--- src/rtl/ram_rd_port.sv ---
// Register-file RAM with a valid/ready read port and a two-deep response buffer.
// Build option RAM_RD_SIGN_EXT_EN: sign-extend o_rd_data_ext (default zero-extend).
module ram_rd_port #(
   parameter int ADDR_WIDTH = 2,
   parameter int DATA_WIDTH = 8,
   parameter int EXT_WIDTH  = 32
) (
   input  logic                  i_clk,
   input  logic                  i_rst_n,
   input  logic                  i_wr_en,
   input  logic [ADDR_WIDTH-1:0] i_wr_addr,
   input  logic [DATA_WIDTH-1:0] i_wr_data,
   input  logic [ADDR_WIDTH-1:0] i_rd_addr,
   input  logic                  i_rd_addr_vld,
   output logic                  o_rd_addr_rd,
   output logic [DATA_WIDTH-1:0] o_rd_data,
   output logic [EXT_WIDTH-1:0]  o_rd_data_ext,
   output logic                  o_rd_data_vld,
   input  logic                  i_rd_data_rd,
   output logic [15:0]           o_rd_cnt
);

   localparam int DEPTH = 1 << ADDR_WIDTH;

   typedef enum logic [1:0] {EMPTY = 2'd0, ONE = 2'd1, FULL = 2'd2} occ_t;

   logic [DATA_WIDTH-1:0] r_mem [0:DEPTH-1];
   occ_t                  r_occ;
   logic [DATA_WIDTH-1:0] r_head;
   logic [DATA_WIDTH-1:0] r_tail;
   logic [15:0]           r_cnt;

   logic                  w_push;
   logic                  w_pop;
   logic [DATA_WIDTH-1:0] w_rdata;

   // Ready comes only from registered occupancy, so a pop in FULL cannot admit a push.
   assign o_rd_addr_rd  = i_rst_n && (r_occ != FULL);
   assign o_rd_data_vld = (r_occ != EMPTY);
   assign w_push        = i_rd_addr_vld && o_rd_addr_rd;
   assign w_pop         = o_rd_data_vld && i_rd_data_rd;
   assign w_rdata       = r_mem[i_rd_addr];

   assign o_rd_data = r_head;
   assign o_rd_cnt  = r_cnt;
`ifdef RAM_RD_SIGN_EXT_EN
   assign o_rd_data_ext = {{(EXT_WIDTH-DATA_WIDTH){r_head[DATA_WIDTH-1]}}, r_head};
`else
   assign o_rd_data_ext = {{(EXT_WIDTH-DATA_WIDTH){1'b0}}, r_head};
`endif

   // Memory is not cleared by reset; the read above sees the pre-edge word.
   always_ff @(posedge i_clk) begin
      if (i_rst_n && i_wr_en)
         r_mem[i_wr_addr] <= i_wr_data;
   end

   always_ff @(posedge i_clk) begin
      if (!i_rst_n) begin
         r_occ  <= EMPTY;
         r_head <= '0;
         r_tail <= '0;
         r_cnt  <= '0;
      end else begin
         if (w_pop)
            r_cnt <= r_cnt + 16'd1;
         case (r_occ)
            EMPTY: begin
               if (w_push) begin
                  r_head <= w_rdata;
                  r_occ  <= ONE;
               end
            end
            ONE: begin
               if (w_push && w_pop) begin
                  r_head <= w_rdata;
               end else if (w_push) begin
                  r_tail <= w_rdata;
                  r_occ  <= FULL;
               end else if (w_pop) begin
                  r_occ  <= EMPTY;
               end
            end
            FULL: begin
               if (w_pop) begin
                  r_head <= r_tail;
                  r_occ  <= ONE;
               end
            end
            default: r_occ <= EMPTY;
         endcase
      end
   end

endmodule

--- config.mk ---
export PLATFORM = asap7
export DESIGN_NAME = ram_rd_port
export DESIGN_NICKNAME = d
export VERILOG_FILES = /design/src/rtl/ram_rd_port.sv
export SDC_FILE = /design/constraint.sdc
export NUM_CORES = 1
export LEC_CHECK = 0
export BUFFER_PORTS_ARGS = -buffer_cell BUFx4_ASAP7_75t_R
export CORE_MARGIN = 1.2
export CORE_UTILIZATION = 50
export CORNER = TC
export CTS_CLUSTER_DIAMETER = 8
export CTS_CLUSTER_SIZE = 25
export DETAILED_ROUTE_END_ITERATION = 8
export GPL_ROUTABILITY_DRIVEN = 0
export PLACE_DENSITY = 0.87
export SETUP_SLACK_MARGIN = 5.0
export SYNTH_ARGS = -nofsm -noshare
export SYNTH_HDL_FRONTEND = slang
export SYNTH_SLANG_ARGS = --single-unit
--- constraint.sdc ---
# times in ps, capacitances in fF
create_clock -name i_clk -period 260 [get_ports i_clk]
set_clock_uncertainty 5 [all_clocks]
set_input_delay 13 -clock i_clk [delete_from_list [all_inputs] [get_ports i_clk]]
set_output_delay 13 -clock i_clk [all_outputs]
set_load 10 [all_outputs]
### Yosys cells after proc, flatten, opt, wreduce, memory -nomap -nowiden

Memory sizes are Yosys's and may differ from the RTL's.
Index checks and enable logic that the tools add are counted.

* bits in latches: 0
* bits of input ports: 17
* memories kept: 1
* ROM bits: 0
* flip-flop bits (word level): 34
* logic and storage cells: 38
* output and inout bits: 58
* RAM bits: 32

* mux-type cells: 12
* div/mod/pow operators: 0
* add/subtract/negate cells: 1
* order comparisons: 0
* reductions and logical operators: 11
* bitwise logic cells: 1
* $mul: 0
* equal/unequal tests: 8
* shift operators: 0

Memories
* r_mem: words 4, width 8, read ports 1, clocked after memory_dff 0, wr ports 1, RTL line 27 `logic [DATA_WIDTH-1:0] r_mem [0:DEPTH-1];`

Operator list (count)
* two-way mux 8 bit: 3
* case mux 8 bit (3 select lines): 1
* adder 16 x 1 -> 16 bit (second input constant): 1
* two-way mux 2 bit: 5
* != test 2 bit (second input constant): 5
* AND reduction 4 bit: 2
* case mux 2 bit (3 select lines): 1
* logical AND 1 bit: 5
* != test 3 bit (second input constant): 1
* AND reduction 3 bit: 1
* nonzero test 3 bit: 1
* == test 2 x 1 -> 1 bit (second input constant): 1
* == test 2 bit (second input constant): 1
* zero test 2 bit: 1
* two-way mux 1 bit: 2
* nonzero test 2 bit: 1
* inverter 1 bit: 1

### Depth between registers and ports, before layout

Gate-level depths: netlist of run 1.

* depth in word-level cells: 6
* mapped depth: 7
* mapped depth without buffers: 5

### Worst setup path after synthesis of run 1

OpenSTA, ideal clock, no wires.

* path kind: reg-to-reg
* start point: register r_occ[0]
* end point: register r_cnt[14], in the netlist o_rd_cnt[14]
* setup time: 19.5 ps
* data arrival time: 251.2 ps
* data required time: 235.5 ps
* period minus slack after synthesis: 275.7 ps
* setup slack: -15.7 ps
* path buffers: 0
* stages on the path, launching flop included: 6
* cell sequence: DFFHQNx1 AND2x2 INVx1 AND5x1 AND5x1 AO21x1

* cells in the longest elaborated chain, start to end: 2

Ends and longest elaborated chain
* start: declaration: RTL line 28 `occ_t r_occ;`
* start signal: assignment: RTL line 60 `r_occ <= EMPTY;`
* start signal: assignment: RTL line 71 `r_occ <= ONE;`
* start signal: assignment: RTL line 79 `r_occ <= FULL;`
* nonzero test 2 bit: RTL line 39 `assign o_rd_data_vld = (r_occ != EMPTY);`
* via o_rd_data_vld: RTL line 18 `output logic o_rd_data_vld,`
* logical AND 1 bit: RTL line 41 `assign w_pop = o_rd_data_vld && i_rd_data_rd;`
* end signal: assignment: RTL line 66 `r_cnt <= r_cnt + 16'd1;`
* end: declaration: RTL line 31 `logic [15:0] r_cnt;`

The timed path passes the listed nets, and every way through them passes these cells.
A chain may end at the register's enable or synchronous reset.

### Worst setup path in the final report of run 1

* start point: register r_cnt[2], in the netlist o_rd_cnt[2]
* end point: register r_cnt[5], in the netlist o_rd_cnt[5]

* cells in the longest elaborated chain, start to end: 1

Ends and longest elaborated chain (RTL line)
* adder 16 x 1 -> 16 bit: 66

No other way between the ends.

==> summary.md, run 1 <==
| Metric | Value |
|---|---|
| XOR/XNOR share of the synthesized area | `1.00%` |
| Routed Antenna Nets | `0` |
| Die Y-Extent | `12.2 µm` |
| Initial DRC count | `87` |
| Netlist Area Pre-Place | `48.1 µm²` |
| Worst Hold Class | `input pin to register` |
| Num CTS Buffers | `9` |
| Final Power | `0.840 mW` |
| Cell Chain, Critical Path | `OR4x1, OR4x1, BUFx6f, XNOR2x2, AND2x2` |
| Worst-Margin Slew | `137 ps` |
| Slew Viols, Final | `0` |
| Run status | `finished clean` |
| Inserted Diodes | `0` |
| WP data required | `309 ps` |
| Routed WL | `867 µm` |
| Arrival time worst endpoint | `between 300 and 400 ps` |
| # DRC | `0` |
| DIE AREA | `149 µm²` |
| Crit path max fanout | `16` |
| CP max stage delay | `between 60 and 70 ps` |
| Complex-gate fraction of the synthesized area | `between 20% and 30%` |
| Delay-heaviest family, CP | `simple AND/OR/NAND/NOR gates` |
| Worst path slowest cell | `DFFHQNx1` |
| Vias in the first global route | `3252` |
| Gr usage total | `slightly above 7%` |
| Root Driver | `BUFx2` |
| Clk slew on worst S/H paths | `41 ps` |
| Chip width | `12.2 µm` |
| Maxcap violations | `0` |
| Buf/Inv on CP | `1` |
| Top cell type by total area after synthesis | `DFFHQNx1` |
| DR vias | `3442` |
| First-pass GRT wire length | `1430 µm` |
| Synth unique cells | `32` |
| Final hold violation count | `0` |
| Crit. End Element | `register` |
| H-tree Lvls | `3` |
| Tcrit/Tclk final | `just under 100%` |
| Kind of critical path | `register to register` |
| DR WL/cell | `1.56 µm` |
| Drt pass-1 iters | `5` |
| Share of post-route cells with drive strength above 1 | `37.2%` |
| F_max | `3980 MHz` |
| Final nets | `between 400 and 500` |
| Yosys reg bits | `66` |
| Sequential area share after synthesis | `40.0%` |
| Util after Layout | `64.6%` |
| Commonest non-fill, non-tap cell in the layout | `DFFHQNx1` |
| Initial Util | `52.4%` |
| Most frequent CP cell | `OR4x1` |
| Global route overflow | `0` |
| Cells after Synth | `393` |
| Simple-gate portion of the synthesized area | `22.3%` |
| Power density cells | `14200 mW/mm²` |
| Final setup vio count | `0` |
| Io pins | `75` |
| Area contributors post-synth | `DFFHQNx1, BUFx2, AO21x1` |
| Port Buffers | `50` |
| Setup slack at placement | `16.1 ps` |
| Async S/R FF share, synth | `0%` |
| Pin count of the biggest net entering global routing | `33` |
| Final WS setup | `8.75 ps` |
| Yosys top cell area share | `40.0%` |
| CTS max path bufs | `2` |
| HPWL Detailed | `622 µm` |
| Clock Latency Late Sink | `68 ps` |
| RSZ-0062 raised after global routing | `true` |
| Final Critical Period | `251 ps` |
| Highest-count cells in the layout ignoring fill and taps | `DFFHQNx1, BUFx4, INVx1, BUFx2, AO21x1` |
| Worst vdd rail ir drop | `4.51 mV` |
| Slew HR | `57.2%` |
| Leakage power | `~55 nW` |
| Site Rows | `35` |
| Setup TNS | `0 ps` |
| Synth Flop Type | `DFFHQNx1` |
| CP Launch Type | `register` |
| # clock sinks | `66` |
| Vias per cell | `between 6 and 7` |
| CTS tree | `done` |
| Mean post-synth cell area | `0.122 µm²` |
| Yosys warns | `1` |
| Main combinational cell family by area after synthesis | `compound AO/OA/AOI/OAI gates` |
| Post-synthesis adder-cell area fraction | `0%` |
| Floorplan core area | `91.9 µm²` |
| Synth-to-layout area growth | `23.4%` |
| FILL cells | `428` |
worst min-delay path, cell delays in order:
cell,delay (ps)
BUFx2,15
BUFx4,29
AO21x1,23
AND3x1,16
cell type report:
cell class | instances | area (µm²) | share of cell area [%]
Clock buffer | 11 | 1.53 | 2.58
Clock inverter | 5 | 1.18 | 1.99
Inverter | 49 | 2.22 | 3.73
Multi-Input combinational cell | 222 | 22.3 | 37.5
Sequential cell | 66 | 19.2 | 32.4
Tap cell | 70 | 2.04 | 3.44
Tie cell | 24 | 1.05 | 1.77
Timing Repair Buffer | 107 | 9.81 | 16.5
logic make-up after synthesis:
group | after synthesis
compound gates | 102
xor+xnor | 3
buf+inv | 104
flops | 66
other cells | 1
simple gates | 117
path summary, 6_finish.rpt:
path	to	startpoint	cells after the start	slack, ps
min	o_rd_cnt[0]	i_rd_data_rd	4	6
min reg2reg	o_rd_cnt[12]	o_rd_cnt[12]	1	50
max reg2reg	o_rd_cnt[5]	o_rd_cnt[2]	5	9
max	o_rd_cnt[5]	o_rd_cnt[2]	5	9
synth_stat cells (8+ instances only):
master	number
DFFHQNx1	66
BUFx2	48
INVx1	48
AO21x1	37
NOR2x1	31
NAND2x1	29
OA211x2	18
OR3x1	13
OAI21x1	11
AOI21x1	10
OA21x2	10
AND2x2	9
AND3x1	8
AO32x1	8
per-layer routing:
layer	vias up	track usage (%)	share of wire, %	wire length, µm
M7	-	0	0	0
M6	0	0	0	0
M5	0	2.58	3.9	34
M4	44	2.53	9.2	80
M3	197	14.3	48	415
M2	1760	15.9	39	337
M1	1441	-	-	-
power breakdown:
part | internal, mW | switching (mW) | total, mW | leakage [nW]
logic | 0.0936 | 0.112 | 0.205 | 37.1
registers | 0.353 | 0.0257 | 0.379 | 14.8
clock network | 0.124 | 0.131 | 0.256 | 2.74
sequential cells by signal, summed over array words and instances (netlist names):
name and flops:
r_mem 32, r_occ 2, r_tail 8, o_rd_data 8, o_rd_cnt 16
what timing repair did:
action | CTS | global route
hold endpoints to repair | 40 | 15
gates resized for setup | 4 | 1
endpoints found under the setup margin | 1 | 9
hold buffers | 28 | 6
setup buffers | 3 | 1
metrics by stage:
step / std cells / hold WS [ps] / area [µm²]
global route: 554 / 0.874 / 59.4
floorplan: 416 / 16.2 / 49.1
detailed placement: 500 / 43.6 / 53.6
finish: 554 / 5.75 / 59.4
CTS: 547 / 0.117 / 58.7
global placement: 500 / 43.3 / 53.6
Power figures use the tool's default switching activity.
==> inputs of run 2 (changes only) <==
Settings changed: RECOVER_POWER set to 50, REMOVE_ABC_BUFFERS set to 1.
==> run 2 against run 1 <==
Fmax down 2.9%. First-iteration DRC count down 33%. Via count up 4.4%. Power down 4.6%. Core utilization down 1.5 points. Highest routed layer unchanged.
==> summary.md, run 2 (synthesized netlist as in run 1, its figures left out) <==
| Metric | Value |
|---|---|
| Run status | `finished clean` |
| H-tree Lvls | `3` |
| Commonest non-fill, non-tap cell in the layout | `DFFHQNx1` |
| Vias in the first global route | `roughly 3300` |
| Tcrit/Tclk final | `99.5%` |
| Final hold violation count | `0` |
| Setup TNS | `0 ps` |
| Slew HR | `55.6%` |
| Worst Hold Class | `input pin to register` |
| F_max | `3870 MHz` |
| Final Critical Period | `259 ps` |
| Routed Antenna Nets | `0` |
| R2R Path Start | `r_occ[1]` |
| Leakage power | `53.7 nW` |
| Power density cells | `13800 mW/mm²` |
| Root Driver | `BUFx2` |
| WP data required | `305 ps` |
| Reg with most FFs | `r_mem` |
| Clk slew on worst S/H paths | `36 ps` |
| Final setup vio count | `0` |
| Worst vdd rail ir drop | `5.10 mV` |
| M3 routed WL | `417 µm` |
| Hold depth | `4` |
| Inst Count DP | `between 500 and 600` |
| DR vias | `3592` |
| Final non-filler cell total | `between 500 and 600` |
| CTS tree | `done` |
| # clock sinks | `66` |
| Crit path max fanout | `8` |
| M4 WL | `106 µm` |
| Vias per cell | `6.55` |
| Floorplan core area | `91.9 µm²` |
| Pin count of the biggest net entering global routing | `33` |
| Final Power | `0.802 mW` |
| RSZ-0062 raised after global routing | `true` |
| Reg2reg path depth | `6` |
| Initial Util | `52.4%` |
| Register area | `between 15 and 20 µm²` |
| DIE AREA | `149 µm²` |
| Hold wc startpoint | `i_wr_data[2]` |
| Inserted Diodes | `0` |
| Port Buffers | `50` |
| Util after Layout | `63.2%` |
| Io pins | `75` |
| Gr usage total | `7.20%` |
| Routed WL | `904 µm` |
| M2 Wirelength | `roughly 340 µm` |
| Initial DRC count | `58` |
| FILL cells | `484` |
| Num CTS Buffers | `9` |
| Drt pass-1 iters | `4` |
| Share of post-route cells with drive strength above 1 | `a little over a third` |
| Kind of critical path | `register to register` |
| Synth-to-layout area growth | `20.6%` |
| CP Launch Type | `register` |
| Worst-Margin Slew | `roughly 140 ps` |
| Highest-count cells in the layout ignoring fill and taps | `DFFHQNx1, BUFx4, INVx1, AO21x1, BUFx2` |
| Clock Latency Late Sink | `66 ps` |
| DR WL/cell | `approximately 1.6 µm` |
| Die Y-Extent | `12.2 µm` |
| CTS max path bufs | `2` |
| First-pass GRT wire length | `1430 µm` |
| Area occupied by multi-input gates | `22.4 µm²` |
| Chip width | `12.2 µm` |
| Slew Viols, Final | `0` |
| Arrival time worst endpoint | `about 300 ps` |
| Maxcap violations | `0` |
| Final nets | `490` |
| Max FFs per register | `32` |
| Global route overflow | `0` |
| Crit. End Element | `register` |
| Setup crit start | `r_occ[1]` |
| HPWL Detailed | `~640 µm` |
| Site Rows | `35` |
| # DRC | `0` |
run 2: power by group:
part           internal [mW]  total (mW)  switching, mW  leakage (nW)
Sequential             0.354       0.380         0.0260          14.8
Combinational         0.0911       0.201          0.110          36.7
Clock                  0.104       0.221          0.117          2.18
run 2: per-layer routing:
layer	part of all wire, %	GRT usage, %	up-vias
M1	-	-	1429
M2	38	15.8	1876
M3	46	13.9	242
M4	12	3.19	45
M5	4.1	2.39	0
M6	0	0	0
M7	0	0	-
run 2: worst max-delay path, cell delays in order (launching register included):
cell and delay (ps):
DFFHQNx1 64, BUFx3 27, AND2x4 20, OR4x1 50, BUFx6f 29, OR3x1 34
AOI21x1 14
run 2: what timing repair did:
item	in CTS	in global routing
setup endpoints to repair	1	9
hold buffers	17	9
setup buffers	1	3
resized for setup	6	4
hold endpoints to repair	33	12
pin swaps	0	8
cloned	0	1
run 2: stage by stage:
stage | worst slack (ps) | cell area (µm²) | hold WS [ps]
2_1_floorplan | -43.8 | 44.6 | 8.46
3_3_place_gp | 19.2 | 53.6 | 43.2
3_5_place_dp | 15.7 | 53.6 | 43.5
4_1_cts | 6.33 | 56.9 | 0.560
5_1_grt | -3.87 | 58.0 | 0.401
6_report | 1.28 | 58.0 | 4.27
run 2: final cells by class:
| cell class | instances | share of cell area, % |
|---|---|---|
| clock buffers | 12 | 2.44 |
| clock inverters | 4 | 0.603 |
| inverters | 49 | 3.82 |
| multi-input cells | 222 | 38.5 |
| flip-flops and latches | 66 | 33.2 |
| well taps | 70 | 3.52 |
| tie cells | 24 | 1.81 |
| repair buffers | 101 | 16.1 |
run 2: path summary, 6_finish.rpt:
path / slack [ps] / to
min reg2reg: 53 / o_rd_cnt[12]
max reg2reg: 1 / o_rd_cnt[12]
max: 1 / o_rd_cnt[12]
min: 4 / r_mem[3][2]
==> inputs of run 3 (changes only) <==
--- a/constraint.sdc
+++ b/constraint.sdc
@@ -5,2 +5,2 @@
 set_output_delay 13 -clock i_clk [all_outputs]
-set_load 10 [all_outputs]
+set_load 2 [all_outputs]
==> run 3 against run 2 <==
Largest power group unchanged. Setup slack gained 0.93 ps. Routed wire length fell by 3.9%. Global-route usage is 0.065 points higher. Hold slack improved by 1.6 ps.
==> summary.md, run 3 (synthesized netlist as in run 1, its figures left out) <==
| Metric | Value |
|---|---|
| Root Driver | `BUFx2` |
| M3 routed WL | `397 µm` |
| Final hold violation count | `0` |
| Chip width | `12.2 µm` |
| F_max | `3880 MHz` |
| Reg2reg path depth | `6` |
| Util after Layout | `62.9%` |
| Maxcap violations | `0` |
| Hold depth | `3` |
| CP Launch Type | `register` |
| Highest-count cells in the layout ignoring fill and taps | `DFFHQNx1, BUFx4, INVx1, AO21x1` |
| DR WL/cell | `between 1.5 and 2 µm` |
| CTS tree | `done` |
| Num CTS Buffers | `9` |
| First-pass GRT wire length | `~1400 µm` |
| Kind of critical path | `register to register` |
| RSZ-0062 raised after global routing | `true` |
| Inserted Diodes | `0` |
| M2 Wirelength | `342 µm` |
| Floorplan core area | `between 90 and 100 µm²` |
| Commonest non-fill, non-tap cell in the layout | `DFFHQNx1` |
| RR Endpoint | `o_rd_cnt[12]` |
| Worst Hold Class | `input pin to register` |
| Hold wc startpoint | `i_rd_addr[0]` |
| Vias per cell | `6.42` |
| Share of post-route cells with drive strength above 1 | `a little over a third` |
| Final setup vio count | `0` |
| Clock Latency Late Sink | `about 63 ps` |
| Port Buffers | `50` |
| Die Y-Extent | `12.2 µm` |
| Setup slack at placement | `15.8 ps` |
| Final nets | `just under 500` |
| Worst vdd rail ir drop | `3.80 mV` |
| WP data required | `304 ps` |
| Final WS setup | `2.20 ps` |
| Clk slew on worst S/H paths | `34 ps` |
| Routed WL | `869 µm` |
| Gr usage total | `about 7.3%` |
| Vias in the first global route | `approximately 3300` |
| Power density cells | `13800 mW/mm²` |
| R2R Path Start | `r_occ[1]` |
| Initial Util | `52.4%` |
| Arrival time worst endpoint | `302 ps` |
| Run status | `finished clean` |
| Global route overflow | `0` |
| Tcrit/Tclk final | `99.2%` |
| # clock sinks | `66` |
| Worst-Margin Slew | `between 100 and 150 ps` |
| Initial DRC count | `70` |
| Min-Delay Endpoint | `o_rd_data[2]` |
| # DRC | `0` |
| H-tree Lvls | `3` |
| Setup TNS | `0 ps` |
| Routed Antenna Nets | `0` |
| HPWL Detailed | `621 µm` |
| Site Rows | `35` |
| Crit. End Element | `register` |
| Reg with most FFs | `r_mem` |
| Leakage power | `53.7 nW` |
| Final Critical Period | `258 ps` |
| Slew Viols, Final | `0` |
| M4 WL | `between 90 and 100 µm` |
| Synth-to-layout area growth | `20.2%` |
| Io pins | `75` |
| Pin count of the biggest net entering global routing | `33` |
| DIE AREA | `149 µm²` |
| Slew HR | `57.3%` |
| CTS max path bufs | `2` |
| Drt pass-1 iters | `2` |
| Crit path max fanout | `8` |
| R2r setup slk | `2 ps` |
| Max FFs per register | `32` |
| DR vias | `3468` |
-- run 3: area by class of cell --
type | count | area, µm²
Inverter | 49 | 2.22
Clock buffer | 15 | 2.08
Clock inverter | 1 | 0.0729
Fill cell | 453 | 34.0
Tie cell | 24 | 1.05
Timing Repair Buffer | 93 | 8.75
Multi-Input combinational cell | 222 | 22.4
Tap cell | 70 | 2.04
Sequential cell | 66 | 19.2
-- run 3: stage by stage --
step	instance area [µm²]	hold WS (ps)	std cells	power, mW
CTS	57.1	0.617	534	0.798
detailed placement	53.5	43.5	500	0.543
global route	57.8	0.746	540	0.821
floorplan	44.6	8.46	361	0.504
finish	57.8	5.82	540	0.799
global placement	53.5	43.3	500	0.540
-- run 3: worst max-delay path by stage --
stage | startpoint | to
after floorplan | r_occ[0] | o_rd_cnt[15]
after global placement | o_rd_cnt[4] | o_rd_cnt[12]
after detailed placement | o_rd_cnt[4] | o_rd_cnt[5]
after CTS | r_occ[1] | o_rd_cnt[12]
after global routing | r_occ[1] | o_rd_cnt[12]
final | r_occ[1] | o_rd_cnt[12]
-- run 3: report_power, final --
group | leakage (nW) | internal, mW | switching, mW
clock network | 2.87 | 0.152 | 0.110
logic | 36.0 | 0.0889 | 0.0697
registers | 14.8 | 0.354 | 0.0257
-- run 3: repair_timing --
action | CTS | global route
endpoints found under the setup margin | 1 | 7
cloned | 0 | 1
hold buffers | 17 | 2
gates resized for setup | 4 | 6
pin swaps | 0 | 10
endpoints found under the hold margin | 33 | 2
setup buffers | 1 | 3
-- run 3: layer usage --
metal  track usage (%)  up-vias  share of wire (%)
M2                16.4     1810                 39
M3                14.0      209                 46
M4                3.09       36                 11
M5                1.89        0                3.5
M7                   0        -                  0
M1                   -     1413                  -
M6                   0        0                  0
-- run 3: critical path, cell delays in order, from the launching register on --
cell,delay (ps)
DFFHQNx1,64
BUFx3,27
AND2x4,20
OR4x1,50
BUFx6f,29
OR3x1,33
AOI21x1,13
